### config.mk
export PLATFORM = ihp-sg13g2
export DESIGN_NAME = hex_display_scanner_flat
export DESIGN_NICKNAME = d
export VERILOG_FILES = /design/src/rtl/hex_display_scanner_pkg.sv /design/src/rtl/hex_display_scanner_if.sv /design/src/rtl/hex_display_scanner_hex7seg_lut.sv /design/src/rtl/hex_display_scanner.sv /design/src/flat_wrapper.sv
export SDC_FILE = /design/constraint.sdc
export NUM_CORES = 1
export LEC_CHECK = 0
export ABC_CLOCK_PERIOD_IN_PS = 1500
export BUFFER_PORTS_ARGS = -buffer_cell sg13g2_buf_2
export CORE_ASPECT_RATIO = 1.1
export CORE_UTILIZATION = 50
export CTS_CLUSTER_SIZE = 7
export DETAILED_ROUTE_END_ITERATION = 6
export GPL_ROUTABILITY_DRIVEN = 1
export GPL_TIMING_DRIVEN = 0
export PLACE_DENSITY = 0.67
export SLEW_MARGIN = 20
export SYNTH_ARGS = -nofsm -noshare
export SYNTH_HDL_FRONTEND = slang
export SYNTH_SLANG_ARGS = --single-unit
### constraint.sdc
create_clock -name clk -period 1.5 [get_ports clk]
set_input_delay 0 -clock clk [delete_from_list [all_inputs] [get_ports clk]]
set_output_delay 0 -clock clk [all_outputs]
set_load 0.05 [all_outputs]
### src/rtl/hex_display_scanner_pkg.sv
// Shared constants and types for the hex display scanner: segment encodings,
// blanking literals and the per-slot scan state.
package hex_display_pkg;

  localparam int unsigned NUM_DIGITS = 4;

  localparam logic [6:0] SEG_BLANK = 7'h7F;
  localparam logic [3:0] AN_OFF    = 4'hF;

  typedef enum logic {
    ST_DRIVE = 1'b0,
    ST_GUARD = 1'b1
  } scan_state_t;

  // Active-low segments, bit6 = g .. bit0 = a; entry k is the glyph for hex digit k.
  localparam logic [15:0][6:0] SEG_CODES = {
    7'h0E, 7'h06, 7'h21, 7'h46,   // F E d C
    7'h03, 7'h08, 7'h10, 7'h00,   // b A 9 8
    7'h78, 7'h02, 7'h12, 7'h19,   // 7 6 5 4
    7'h30, 7'h24, 7'h79, 7'h40    // 3 2 1 0
  };

endpackage

### src/rtl/hex_display_scanner_if.sv
// Load channel into the scanner: a 16-bit value plus per-digit decimal points
// offered over valid/ready.
interface hex_display_scanner_if;
  import hex_display_pkg::*;

  logic                  load_valid;
  logic                  load_ready;
  logic [15:0]           load_data;
  logic [NUM_DIGITS-1:0] dp_in;

  modport master (output load_valid, load_data, dp_in, input load_ready);
  modport slave  (input load_valid, load_data, dp_in, output load_ready);

endinterface

### src/rtl/hex_display_scanner_hex7seg_lut.sv
// Combinational hex nibble to active-low 7-segment decode.
module hex7seg_lut
  import hex_display_pkg::*;
(
  input  logic [3:0] nib,
  output logic [6:0] seg
);

  always_comb seg = SEG_CODES[nib];

endmodule

### src/rtl/hex_display_scanner.sv
// Time-multiplexed 4-digit common-anode 7-segment scanner with a one-deep
// pending load slot that is committed to the display only at frame boundaries.
module hex_display_scanner
  import hex_display_pkg::*;
#(
  parameter int unsigned DWELL    = 50000,
  parameter int unsigned GUARD    = 2,
  parameter int unsigned BLANK_LZ = 1
) (
  input  logic                 clk,
  input  logic                 reset,
  hex_display_scanner_if.slave load,
  input  logic                 disp_en,
  output logic [6:0]           seg,
  output logic                 dp_n,
  output logic [3:0]           an_n,
  output logic [1:0]           digit_idx,
  output logic                 frame_start
);

  localparam int unsigned   CW        = (DWELL > 1) ? $clog2(DWELL) : 1;
  localparam logic [CW-1:0] CNT_LAST  = CW'(DWELL - 1);
  localparam logic [CW-1:0] DRIVE_END = CW'(DWELL - GUARD);

  logic [CW-1:0]         cnt;
  logic [1:0]            idx;
  logic [15:0]           disp_data;
  logic [15:0]           pend_data;
  logic [NUM_DIGITS-1:0] disp_dp;
  logic [NUM_DIGITS-1:0] pend_dp;
  logic                  pend;
  logic                  slot_end;
  logic                  frame_end;
  logic                  xfer;
  logic                  blanked;
  logic [15:0]           upper;
  logic [3:0]            nib;
  logic [6:0]            seg_dec;
  scan_state_t           state;

  always_comb begin
    slot_end  = (cnt == CNT_LAST);
    frame_end = slot_end && (idx == 2'd3);
    xfer      = load.load_valid && !pend;
    state     = (cnt < DRIVE_END) ? ST_DRIVE : ST_GUARD;
    nib       = disp_data[{idx, 2'b00} +: 4];
    // A digit is a leading zero when it and every more-significant nibble are zero.
    upper     = disp_data >> {idx, 2'b00};
    blanked   = (BLANK_LZ != 0) && (idx != 2'd0) && (upper == '0);
  end

  assign load.load_ready = ~pend;

  hex7seg_lut u_lut (
    .nib (nib),
    .seg (seg_dec)
  );

  always_ff @(posedge clk) begin
    if (reset) begin
      cnt <= '0;
      idx <= '0;
    end else if (slot_end) begin
      cnt <= '0;
      idx <= idx + 2'd1;
    end else begin
      cnt <= cnt + 1'b1;
    end
  end

  // A load accepted on the boundary edge lands in pending only, so it waits a frame.
  always_ff @(posedge clk) begin
    if (reset) begin
      pend      <= 1'b0;
      pend_data <= '0;
      pend_dp   <= '0;
      disp_data <= '0;
      disp_dp   <= '0;
    end else begin
      if (frame_end && pend) begin
        disp_data <= pend_data;
        disp_dp   <= pend_dp;
        pend      <= 1'b0;
      end
      if (xfer) begin
        pend_data <= load.load_data;
        pend_dp   <= load.dp_in;
        pend      <= 1'b1;
      end
    end
  end

  always_ff @(posedge clk) begin
    if (reset) begin
      seg         <= SEG_BLANK;
      dp_n        <= 1'b1;
      an_n        <= AN_OFF;
      digit_idx   <= '0;
      frame_start <= 1'b0;
    end else begin
      digit_idx   <= idx;
      frame_start <= (cnt == '0) && (idx == 2'd0);
      if (state == ST_DRIVE) begin
        seg  <= seg_dec;
        dp_n <= ~disp_dp[idx];
        an_n <= (!disp_en || blanked) ? AN_OFF : ~(4'b0001 << idx);
      end else begin
        an_n <= AN_OFF;
      end
    end
  end

endmodule
### src/flat_wrapper.sv
// flat-port wrapper written by rule: the top's interface ports become plain ports
module hex_display_scanner_flat import hex_display_pkg::*;
#(
  parameter int unsigned DWELL    = 50000,
  parameter int unsigned GUARD    = 2,
  parameter int unsigned BLANK_LZ = 1
)
  (clk, reset, disp_en, seg, dp_n, an_n, digit_idx, frame_start, load_load_valid, load_load_data, load_dp_in, load_load_ready);
  hex_display_scanner_if load_i ();
  input  logic clk;
  input  logic reset;
  input  logic disp_en;
  output logic [6:0] seg;
  output logic dp_n;
  output logic [3:0] an_n;
  output logic [1:0] digit_idx;
  output logic frame_start;
  input wire logic [$bits(load_i.load_valid)-1:0] load_load_valid;
  input wire logic [$bits(load_i.load_data)-1:0] load_load_data;
  input wire logic [$bits(load_i.dp_in)-1:0] load_dp_in;
  output wire logic [$bits(load_i.load_ready)-1:0] load_load_ready;
  assign load_i.load_valid = load_load_valid;
  assign load_i.load_data = load_load_data;
  assign load_i.dp_in = load_dp_in;
  assign load_load_ready = load_i.load_ready;
  hex_display_scanner #(.DWELL(DWELL), .GUARD(GUARD), .BLANK_LZ(BLANK_LZ)) u_core (.clk(clk), .reset(reset), .load(load_i), .disp_en(disp_en), .seg(seg), .dp_n(dp_n), .an_n(an_n), .digit_idx(digit_idx), .frame_start(frame_start));
endmodule
==> results of run 1 <==
what timing repair did:
action                     4_1_cts  5_1_grt
setup buffers                    1        3
setup endpoints to repair       27       23
hold buffers                    23        0
hold endpoints to repair        26        0
pin swaps                        0        2
gates resized for setup          6        7
power breakdown:
part	internal, mW	switching [mW]	total, mW
clock	0.815	0.533	1.35
sequential	2.70	0.0219	2.72
combinational	0.0836	0.115	0.199
total	3.60	0.670	4.27
worst min-delay path, cell delays in order:
cell	delay, ns
dlygate4sd3_1	0.36
buf_2	0.07
nand2_1	0.03
a21oi_1	0.05
metrics by stage:
stage | setup WS [ns] | hold WS, ns | TNS [ns]
after CTS | 0.02419 | 0.1938 | 0
after floorplan | 0.3489 | 0.1058 | 0
after detailed placement | -0.3263 | 0.1737 | -5.655
after global routing | 0.0003203 | 0.1875 | 0
final | 0.1048 | 0.2079 | 0
after global placement | 0.2038 | 0.1711 | 0
registers in the layout, summed over array words and instances, names as in the netlist:
name and flops:
u_core.idx 2, u_core.disp_data 16, u_core.pend 1, u_core.an_n 4
u_core.disp_dp 4, u_core.pend_data 16, u_core.dp_n 1, u_core.cnt 16
u_core.digit_idx 2, u_core.frame_start 1, u_core.pend_dp 4, u_core.seg 7
layout make-up:
class | instances | area share
tie cells | 74 | 0.06253
multi-input cells | 274 | 0.3173
inverters | 10 | 0.006548
clock inverters | 6 | 0.003802
plain buffers | 21 | 0.03507
clock buffers | 17 | 0.04563
repair buffers | 85 | 0.1067
flip-flops and latches | 74 | 0.4225
routing by layer:
| layer | global-route usage | share of wire |
|---|---|---|
| Metal2 | 0.2028 | 0.56 |
| Metal5 | 0 | 0 |
| Metal4 | 0.0008347 | 0.020 |
| Metal3 | 0.1115 | 0.42 |
kinds of logic after synthesis:
kind of cell           share of synthesized area
flip-flops                                0.5406
buffers and inverters                    0.05411
AND/OR/NAND/NOR                           0.2319
other                                   0.001082
multiplexers                             0.03382
AO/OA/AOI/OAI                            0.09740
XOR/XNOR                                 0.04113
path summary, 6_finish.rpt:
| kind | endpoint | slack, ns | cells after the start |
|---|---|---|---|
| setup / recovery | u_core.seg[5]$_SDFFE_PP1N_ | 0.10 | 9 |
| hold reg to reg | u_core.disp_data[7]$_SDFFE_PP0P_ | 0.29 | 2 |
| setup reg to reg | u_core.seg[5]$_SDFFE_PP1N_ | 0.10 | 9 |
| hold / removal | u_core.pend_data[15]$_SDFFE_PP0P_ | 0.21 | 4 |
cells in the final DEF (no fill, tap or decap), drive strengths merged:
cell         instances
or2                  1
a21o                 2
o21ai               14
nand4                9
a22oi                1
dlygate4sd3         23
and3                 3
nor2b                4
buf                100
nor2                34
dfrbpq              74
mux4                 5
xor2                 9
nand2b               5
nand2               92
nor4                 3
xnor2               10
inv                 16
a221oi               5
and2                 7
nand3                6
nor3                12
tiehi               74
mux2                 2
a21oi               46
nand3b               2
and4                 2
==> results.yml, run 1 <==
sta:
  rsz0062_at_grt: "false"
  skew_ns: 0.005114
  fin_crit_sh: 0.9301
  slew_headroom: 0.9078
  worstMarginPinSlew_ns: 0.2313
  drv_fanout: 1
  setup_viol: 0
  hold_viol: 0
  drv_slew: 0
  fin_crit_ns: 1.395
  max_freq_mhz: 716.8
worst_setup_path:
  cp.required_ns: 1.72
  crit_buf_inv: 4
  cp_slowest_stage_delay_ns: 0.27
  crit_slowest_cell: "mux4_1"
  reg2reg_from: "u_core.idx[0]$_SDFFE_PP0P_"
  cp-end-kind: "register"
  startpoint: "u_core.idx[0]$_SDFFE_PP0P_"
  startpoint_type: "register"
  critical_path_arrival_ns: 1.62
  crit_family: "buffers and inverters"
  crit_chain: "buf_16 > buf_4 > mux4_1 > buf_4 > buf_2 > nand2b_1 > nand2b_1 > a22oi_1 > a21o_1"
  path_class: "register to register"
  cp_max_fo: 8
logic_synthesis:
  synth_cell_types: 36
  yosysWarnings: 1
  synth_top_area_share: 0.5406
  netlist_top_cells_area: "dfrbpq_1 54%, nand2_1 7.9%, a21oi_1 6.2%, nor2_1 3.7%, nand2_2 3.1%"
  synth_commonest_cells: "74 x dfrbpq_1, 73 x nand2_1, 46 x a21oi_1, 34 x nor2_1, 19 x nand2_2"
  syn_inst: 381
  synth_area_per_cell_um2: 17.60
  synth_top_area_cell: "dfrbpq_1"
  yosys.cell_count.top_type: "dfrbpq_1"
  synth-seq-cells: 74
  synthFlopType: "dfrbpq_1"
  syn-cell-area_um2: 6706
  yosysSeqAreaShare: 0.5406
power_and_ir_drop:
  vdd_drop_max_v: 0.008365
  power_mw: 4.268
  power_density_nw_per_um2: 496.9
  leakage_nw: 318.2
floorplanning:
  nWellTaps: 0
  die_h_um: 156.5
  core_um2: 12880
  ios: 40
  die-area_um2: 22750
  die-width_um: 145.4
  start_util: 0.5206
  rows: 31
drt:
  wl_metal3_um: 4882
  ant_nets: 0
  routedLengthmetal2_um: 6639
  post_drt_wl_per_cell_um: 20.96
  vias_per_cell: 5.374
  drt-initial-drc-count: 153
  totalWireLength_um: 11760
  drc_errors: 0
  via_count: 3015
  wl_metal4_um: 237
  drtPass1Iterations: 4
clock_tree:
  root_buffer: "buf_4"
  clkTransAtPathRegs_ns: 0.03
  clock_latency_ns: 0.34
  cts_tree: "built"
  cts_buffers: 17
  cts_htree_levels: 4
  cts_max_path_buffers: 2
  clock-sinks: 74
finish:
  antenna_cells: 0
  regArea_um2: 3629
  nNetsFinal: 581
  post-route-util: 0.6669
  final_cells: 561
  multi_input_comb_area_um2: 2725
  area_growth_pct: 28.08
  fin_area_um2: 8589
  nFillCells: 646
  layout-drive-gt1-share: 0.1818
place:
  place_inst: 512
  portBuffers: 38
  gp_congestion: 0.4987
  hpwl_um: 8726
  place_area_um2: 7726
run_status:
  violations: "fanout limit"
  outcome: "complete, but fails checks"
grt:
  grt-ovfl-total: 0
  grt_antenna_before_repair: 0
  grt_pass1_wl_um: 19280
  grt_max_degree: 17
  grt_usage: 0.07556
  grt_pass1_vias: 3099
flow_run:
  maxCapViolCount: 0
min_path:
  hold_class: "primary input to register"
  hp-start: "load_load_data[15]"
Power figures use the tool's default switching activity.
==> run 2: changes to the inputs <==
CORE_MARGIN = 20   (was unset)
==> run 2 against run 1 <==
The run still ends with fanout limit unresolved; maximum frequency is 0.36% lower; routed wire length is 0.84% lower; sequential share of layout area increased by 0.050 points; global-route usage shrank 0.63 points; sequential power is essentially flat.
==> results.yml, run 2 (synthesis results as in run 1) <==
drt:
  wl_metal3_um: 4820
  top_layer: "Metal4"
  drt-initial-drc-count: 161
  routedLengthmetal2_um: 6648
  wl_metal4_um: 192
  via_count: 2981
  totalWireLength_um: 11660
  drc_errors: 0
  vias_per_cell: 5.314
  ant_nets: 0
  post_drt_wl_per_cell_um: 20.78
  drtPass1Iterations: 4
worst_setup_path:
  cp-end-kind: "register"
  startpoint_type: "register"
  critical_path_arrival_ns: 1.61
  crit_cells: 8
  cp.required_ns: 1.71
  crit_top_cell: "buf_2"
  crit_chain: "buf_16 > buf_4 > mux4_1 > buf_2 > buf_2 > a21o_1 > a221oi_1 > o21ai_1"
  crit_buf_inv: 4
  reg2reg_depth: 8
  crit_slowest_cell: "mux4_1"
  crit_family: "buffers and inverters"
  cp_slowest_stage_delay_ns: 0.26
  cp_max_fo: 8
  path_class: "register to register"
sta:
  drv_slew: 0
  hold_slack_ns: 0.2112
  max_freq_mhz: 714.2
  slew_headroom: 0.9073
  fin_crit_ns: 1.400
  drv_fanout: 1
  worstMarginPinSlew_ns: 0.2325
  rsz0062_at_grt: "true"
  skew_ns: 0.006553
  hold_viol: 0
  setup_viol: 0
  fin_crit_sh: 0.9335
grt:
  grt_pass1_vias: 2991
  grt_usage: 0.06923
  grt_max_degree: 17
  grt_pass1_wl_um: 18800
  grt_antenna_before_repair: 0
  grt-ovfl-total: 0
power_and_ir_drop:
  leakage_nw: 314.3
  power_density_nw_per_um2: 495.5
  vdd_drop_max_v: 0.007820
finish:
  layout-drive-gt1-share: 0.1783
  antenna_cells: 0
  fin_area_um2: 8575
  nNetsFinal: 581
  final_common_cell: "tiehi"
  mostFrequentLayoutCells: "74 x tiehi, 73 x nand2_1, 73 x dfrbpq_1"
  reg_top3: "u_core.cnt x16, u_core.disp_data x16, u_core.pend_data x16"
  area_growth_pct: 27.87
floorplanning:
  rows: 31
  start_util: 0.5206
  die-width_um: 150.4
  core_um2: 12880
  die_h_um: 161.5
  nWellTaps: 0
  die-area_um2: 24290
  ios: 40
place:
  place_area_um2: 7726
  gp_congestion: 0.4916
  hpwl_um: 8822
  portBuffers: 38
clock_tree:
  clkTransAtPathRegs_ns: 0.03
  clock_latency_ns: 0.34
  cts_max_path_buffers: 2
  cts_htree_levels: 4
  cts_buffers: 17
  root_buffer: "buf_4"
  cts_tree: "built"
  clock-sinks: 74
min_path:
  hold_class: "primary input to register"
  min_path_cells: 4
flow_run:
  maxCapViolCount: 0
run_status:
  violations: "fanout limit"
  outcome: "complete, but fails checks"
run 2: cell count changes in the layout (fill, tap and decap cells not counted):
cell and change:
buf_2 +1, buf_4 -1, dfrbpq_1 +1, dfrbpq_2 -1, nor3_1 +1, nor3_2 -1
run 2: final timing paths:
check / slack, ns / startpoint / endpoint
max: 0.1 / u_core.idx[0]$_SDFFE_PP0P_ / u_core.seg[1]$_SDFFE_PP1N_
min: 0.21 / load_load_data[11] / u_core.pend_data[11]$_SDFFE_PP0P_
max reg2reg: 0.1 / u_core.idx[0]$_SDFFE_PP0P_ / u_core.seg[1]$_SDFFE_PP1N_
min reg2reg: 0.30 / u_core.pend_data[7]$_SDFFE_PP0P_ / u_core.disp_data[7]$_SDFFE_PP0P_
run 2: report_power, final:
group          switching, mW  total [mW]  internal [mW]
Clock                  0.515        1.33          0.815
Sequential            0.0219        2.72           2.70
Combinational          0.114       0.197         0.0836
run 2: worst min-delay path, stage by stage:
cell and delay [ns]:
dlygate4sd3_1 0.36, buf_2 0.07, nand2_1 0.03, a21oi_1 0.04
run 2: final cells by class:
class	count	area (um2)
clock buffer	17	391.9
sequential	74	3627
multi-input combinational	274	2718
tie	74	537.1
fill	647	4306
timing repair buffer	85	910.8
clock inverter	6	32.66
buffer	21	301.2
inverter	10	56.25
run 2: timing repair:
action                                 4_1_cts  5_1_grt
resized for setup                            6        4
hold buffers                                23        0
endpoints found under the hold margin       26        0
setup endpoints to repair                   27       22
pin swaps                                    0        3
setup buffers                                1        3
run 2: per-stage QoR:
| step | instances | total power [mW] | setup TNS, ns | util | setup WS, ns |
|---|---|---|---|---|---|
| 2_1_floorplan | 454 | 2.840 | 0 | - | 0.3489 |
| 4_1_cts | 559 | 4.278 | 0 | 0.6636 | 0.01735 |
| 6_report | 561 | 4.249 | 0 | 0.6657 | 0.09977 |
| 5_1_grt | 561 | 4.381 | -0.01529 | 0.6657 | -0.008434 |
| 3_5_place_dp | 512 | 2.905 | -5.340 | 0.5998 | -0.2866 |
| 3_3_place_gp | 492 | 2.891 | 0 | 0.5885 | 0.2026 |
run 2: routing by layer:
metal	vias to the layer above	global-route usage
Metal5	-	0
Metal4	0	0
Metal3	44	0.1037
Metal2	1300	0.1812
Metal1	1637	-
==> run 3: changes to the inputs <==
ABC_AREA = 1   (was unset)
PLACE_DENSITY = 0.68   (was 0.67)
==> run 3 against run 2 <==
The run still ends with fanout limit unresolved; core utilization up 2.2 points; global-route usage about the same; highest routed layer unchanged; largest cell class unchanged; clock-buffer cell count unchanged.
==> results.yml, run 3 <==
sta:
  drv_fanout: 1
  fin_crit_sh: 0.9631
  drv_slew: 0
  tns_ns: 0
  rsz0062_at_grt: "true"
  slew_headroom: 0.9002
  setup_viol: 0
  hold_slack_ns: 0.002092
  worstMarginPinSlew_ns: 0.2502
  skew_ns: 0.005347
  max_freq_mhz: 692.2
  hold_viol: 0
  fin_crit_ns: 1.445
worst_setup_path:
  cp_max_fo: 4
  reg2reg_from: "u_core.cnt[1]$_SDFF_PP0_"
  path_class: "register to register"
  cp.required_ns: 1.71
  cp-end-kind: "register"
  startpoint: "u_core.cnt[1]$_SDFF_PP0_"
  critical_path_arrival_ns: 1.66
  startpoint_type: "register"
place:
  gp_congestion: 0.4952
  hpwl_um: 8486
  place_area_um2: 7352
  portBuffers: 38
logic_synthesis:
  syn-cell-area_um2: 6361
  yosys.cell_count.top_type: "dfrbpq_1"
  synth_cell_types: 28
  synth_commonest_cells: "74 x dfrbpq_1, 65 x inv_1, 51 x a21oi_1, 50 x o21ai_1, 43 x nand2_1"
  yosysWarnings: 1
  synth_top_area_cell: "dfrbpq_1"
  syn_inst: 411
  yosysSeqAreaShare: 0.5699
  synth-seq-cells: 74
  synth_top_area_share: 0.5699
  synthFlopType: "dfrbpq_1"
  synth_area_per_cell_um2: 15.48
  netlist_top_cells_area: "dfrbpq_1 57%, a21oi_1 7.3%, o21ai_1 7.1%, inv_1 5.6%, nand2_1 4.9%"
clock_tree:
  root_buffer: "buf_4"
  clkTransAtPathRegs_ns: 0.03
  cts_buffers: 17
  cts_htree_levels: 4
  cts_tree: "built"
  clock-sinks: 74
  cts_max_path_buffers: 2
  clock_latency_ns: 0.33
finish:
  area_growth_pct: 31.32
  mostFrequentLayoutCells: "74 x tiehi, 70 x inv_1, 69 x dfrbpq_1"
  reg_top3: "u_core.cnt x16, u_core.disp_data x16, u_core.pend_data x16"
  layout-drive-gt1-share: 0.1464
  post-route-util: 0.6882
  fin_area_um2: 8354
  nNetsFinal: 621
  antenna_cells: 0
  final_common_cell: "tiehi"
min_path:
  hold_class: "primary input to register"
  hp-start: "reset"
floorplanning:
  core_um2: 12140
  nWellTaps: 0
  die-width_um: 147.5
  die-area_um2: 23360
  ios: 40
  start_util: 0.5241
  rows: 30
  die_h_um: 158.3
power_and_ir_drop:
  p_sw_frac: 0.1541
  vdd_drop_max_v: 0.01169
  p_int_mw: 3.615
  power_mw: 4.274
  p_sw_mw: 0.6584
  power_density_nw_per_um2: 511.6
  leakage_nw: 279.9
  clkPwrFrac: 0.311
  seqPwrFrac: 0.639
  power_frac_comb: 0.050
grt:
  grt_max_degree: 17
  grt_usage: 0.06912
  grt-ovfl-total: 0
  grt_pass1_vias: 3084
  grt_pass1_wl_um: 18160
  grt_antenna_before_repair: 0
drt:
  drt-initial-drc-count: 145
  ant_nets: 0
  post_drt_wl_per_cell_um: 19.00
  vias_per_cell: 5.055
  drc_errors: 0
  drtPass1Iterations: 4
  totalWireLength_um: 11420
  via_count: 3038
run_status:
  outcome: "complete, but fails checks"
  violations: "fanout limit"
flow_run:
  maxCapViolCount: 0
==> run 3: changes by cell type after synthesis, moves of 6 or more <==
cell and delta:
nand3_1 +9, xnor2_1 -9, and2_1 -6, nand2_1 -30, nor3_1 +11, nand2_2 -16, nand4_1 -7, o21ai_1 +36
inv_1 +55, xor2_1 -9
==> run 3: path summary, 6_finish.rpt <==
check	endpoint	slack, ns	cells past startpoint
setup / recovery	u_core.cnt[15]$_SDFF_PP0_	0.06	9
setup reg to reg	u_core.cnt[15]$_SDFF_PP0_	0.06	9
hold reg to reg	u_core.disp_dp[3]$_SDFFE_PP0P_	0.29	2
hold / removal	u_core.seg[5]$_SDFFE_PP1N_	0.002	3
==> run 3: what timing repair did <==
action                                  in CTS  in global routing
endpoints found under the hold margin       25                  0
gates resized for setup                      5                 17
pin swaps                                    0                 11
hold buffers                                22                  0
gates cloned                                 0                  0
setup buffers                                0                 18
endpoints found under the setup margin      29                 37
==> run 3: worst max-delay path, stage by stage, from the launching register on <==
cell	delay [ns]
dfrbpq_2	0.19
nand2_2	0.07
nor2_2	0.09
nand4_1	0.19
nor3_2	0.19
nand3_1	0.18
nor3_2	0.20
nand2_2	0.10
nand2b_2	0.03
nor2b_2	0.09
==> run 3: cell families after synthesis <==
group / synth area share
compound gates: 0.1509
other cells: 0.001141
buf+inv: 0.08129
flops: 0.5699
xor+xnor: 0.002282
simple gates: 0.1945
==> run 3: layer usage <==
layer	global-route usage	vias up	routed length, um
Metal1	-	1712	-
Metal2	0.1873	1298	6688
Metal5	0	-	0
Metal4	0	0	120
Metal3	0.1010	28	4610
==> run 3: through the flow <==
step           setup slack [ns]  std cells
6_report                0.05536        601
5_1_grt                -0.07571        601
4_1_cts                0.004371        583
3_5_place_dp            -0.1987        538
3_3_place_gp            0.03262        522
2_1_floorplan            0.2574        484
==> run 3: power groups by stage <==
| stage | sequential [mW] | combinational, mW | clock (mW) |
|---|---|---|---|
| finish | 2.73 | 0.214 | 1.33 |
| global route | 2.73 | 0.240 | 1.42 |
| CTS | 2.73 | 0.208 | 1.36 |
| detailed placement | 2.76 | 0.173 | 0 |
| global placement | 2.75 | 0.161 | 0 |
| floorplan | 2.77 | 0.0927 | 0 |
==> run 3: cell type report <==
cell class / count / area [um2]
plain buffers: 19 / 165.1
clock buffers: 17 / 391.9
inverters: 65 / 355.6
tie cells: 74 / 537.1
flip-flops and latches: 74 / 3634
repair buffers: 94 / 965.3
fillers: 609 / 3785
clock inverters: 6 / 32.66
multi-input cells: 252 / 2272
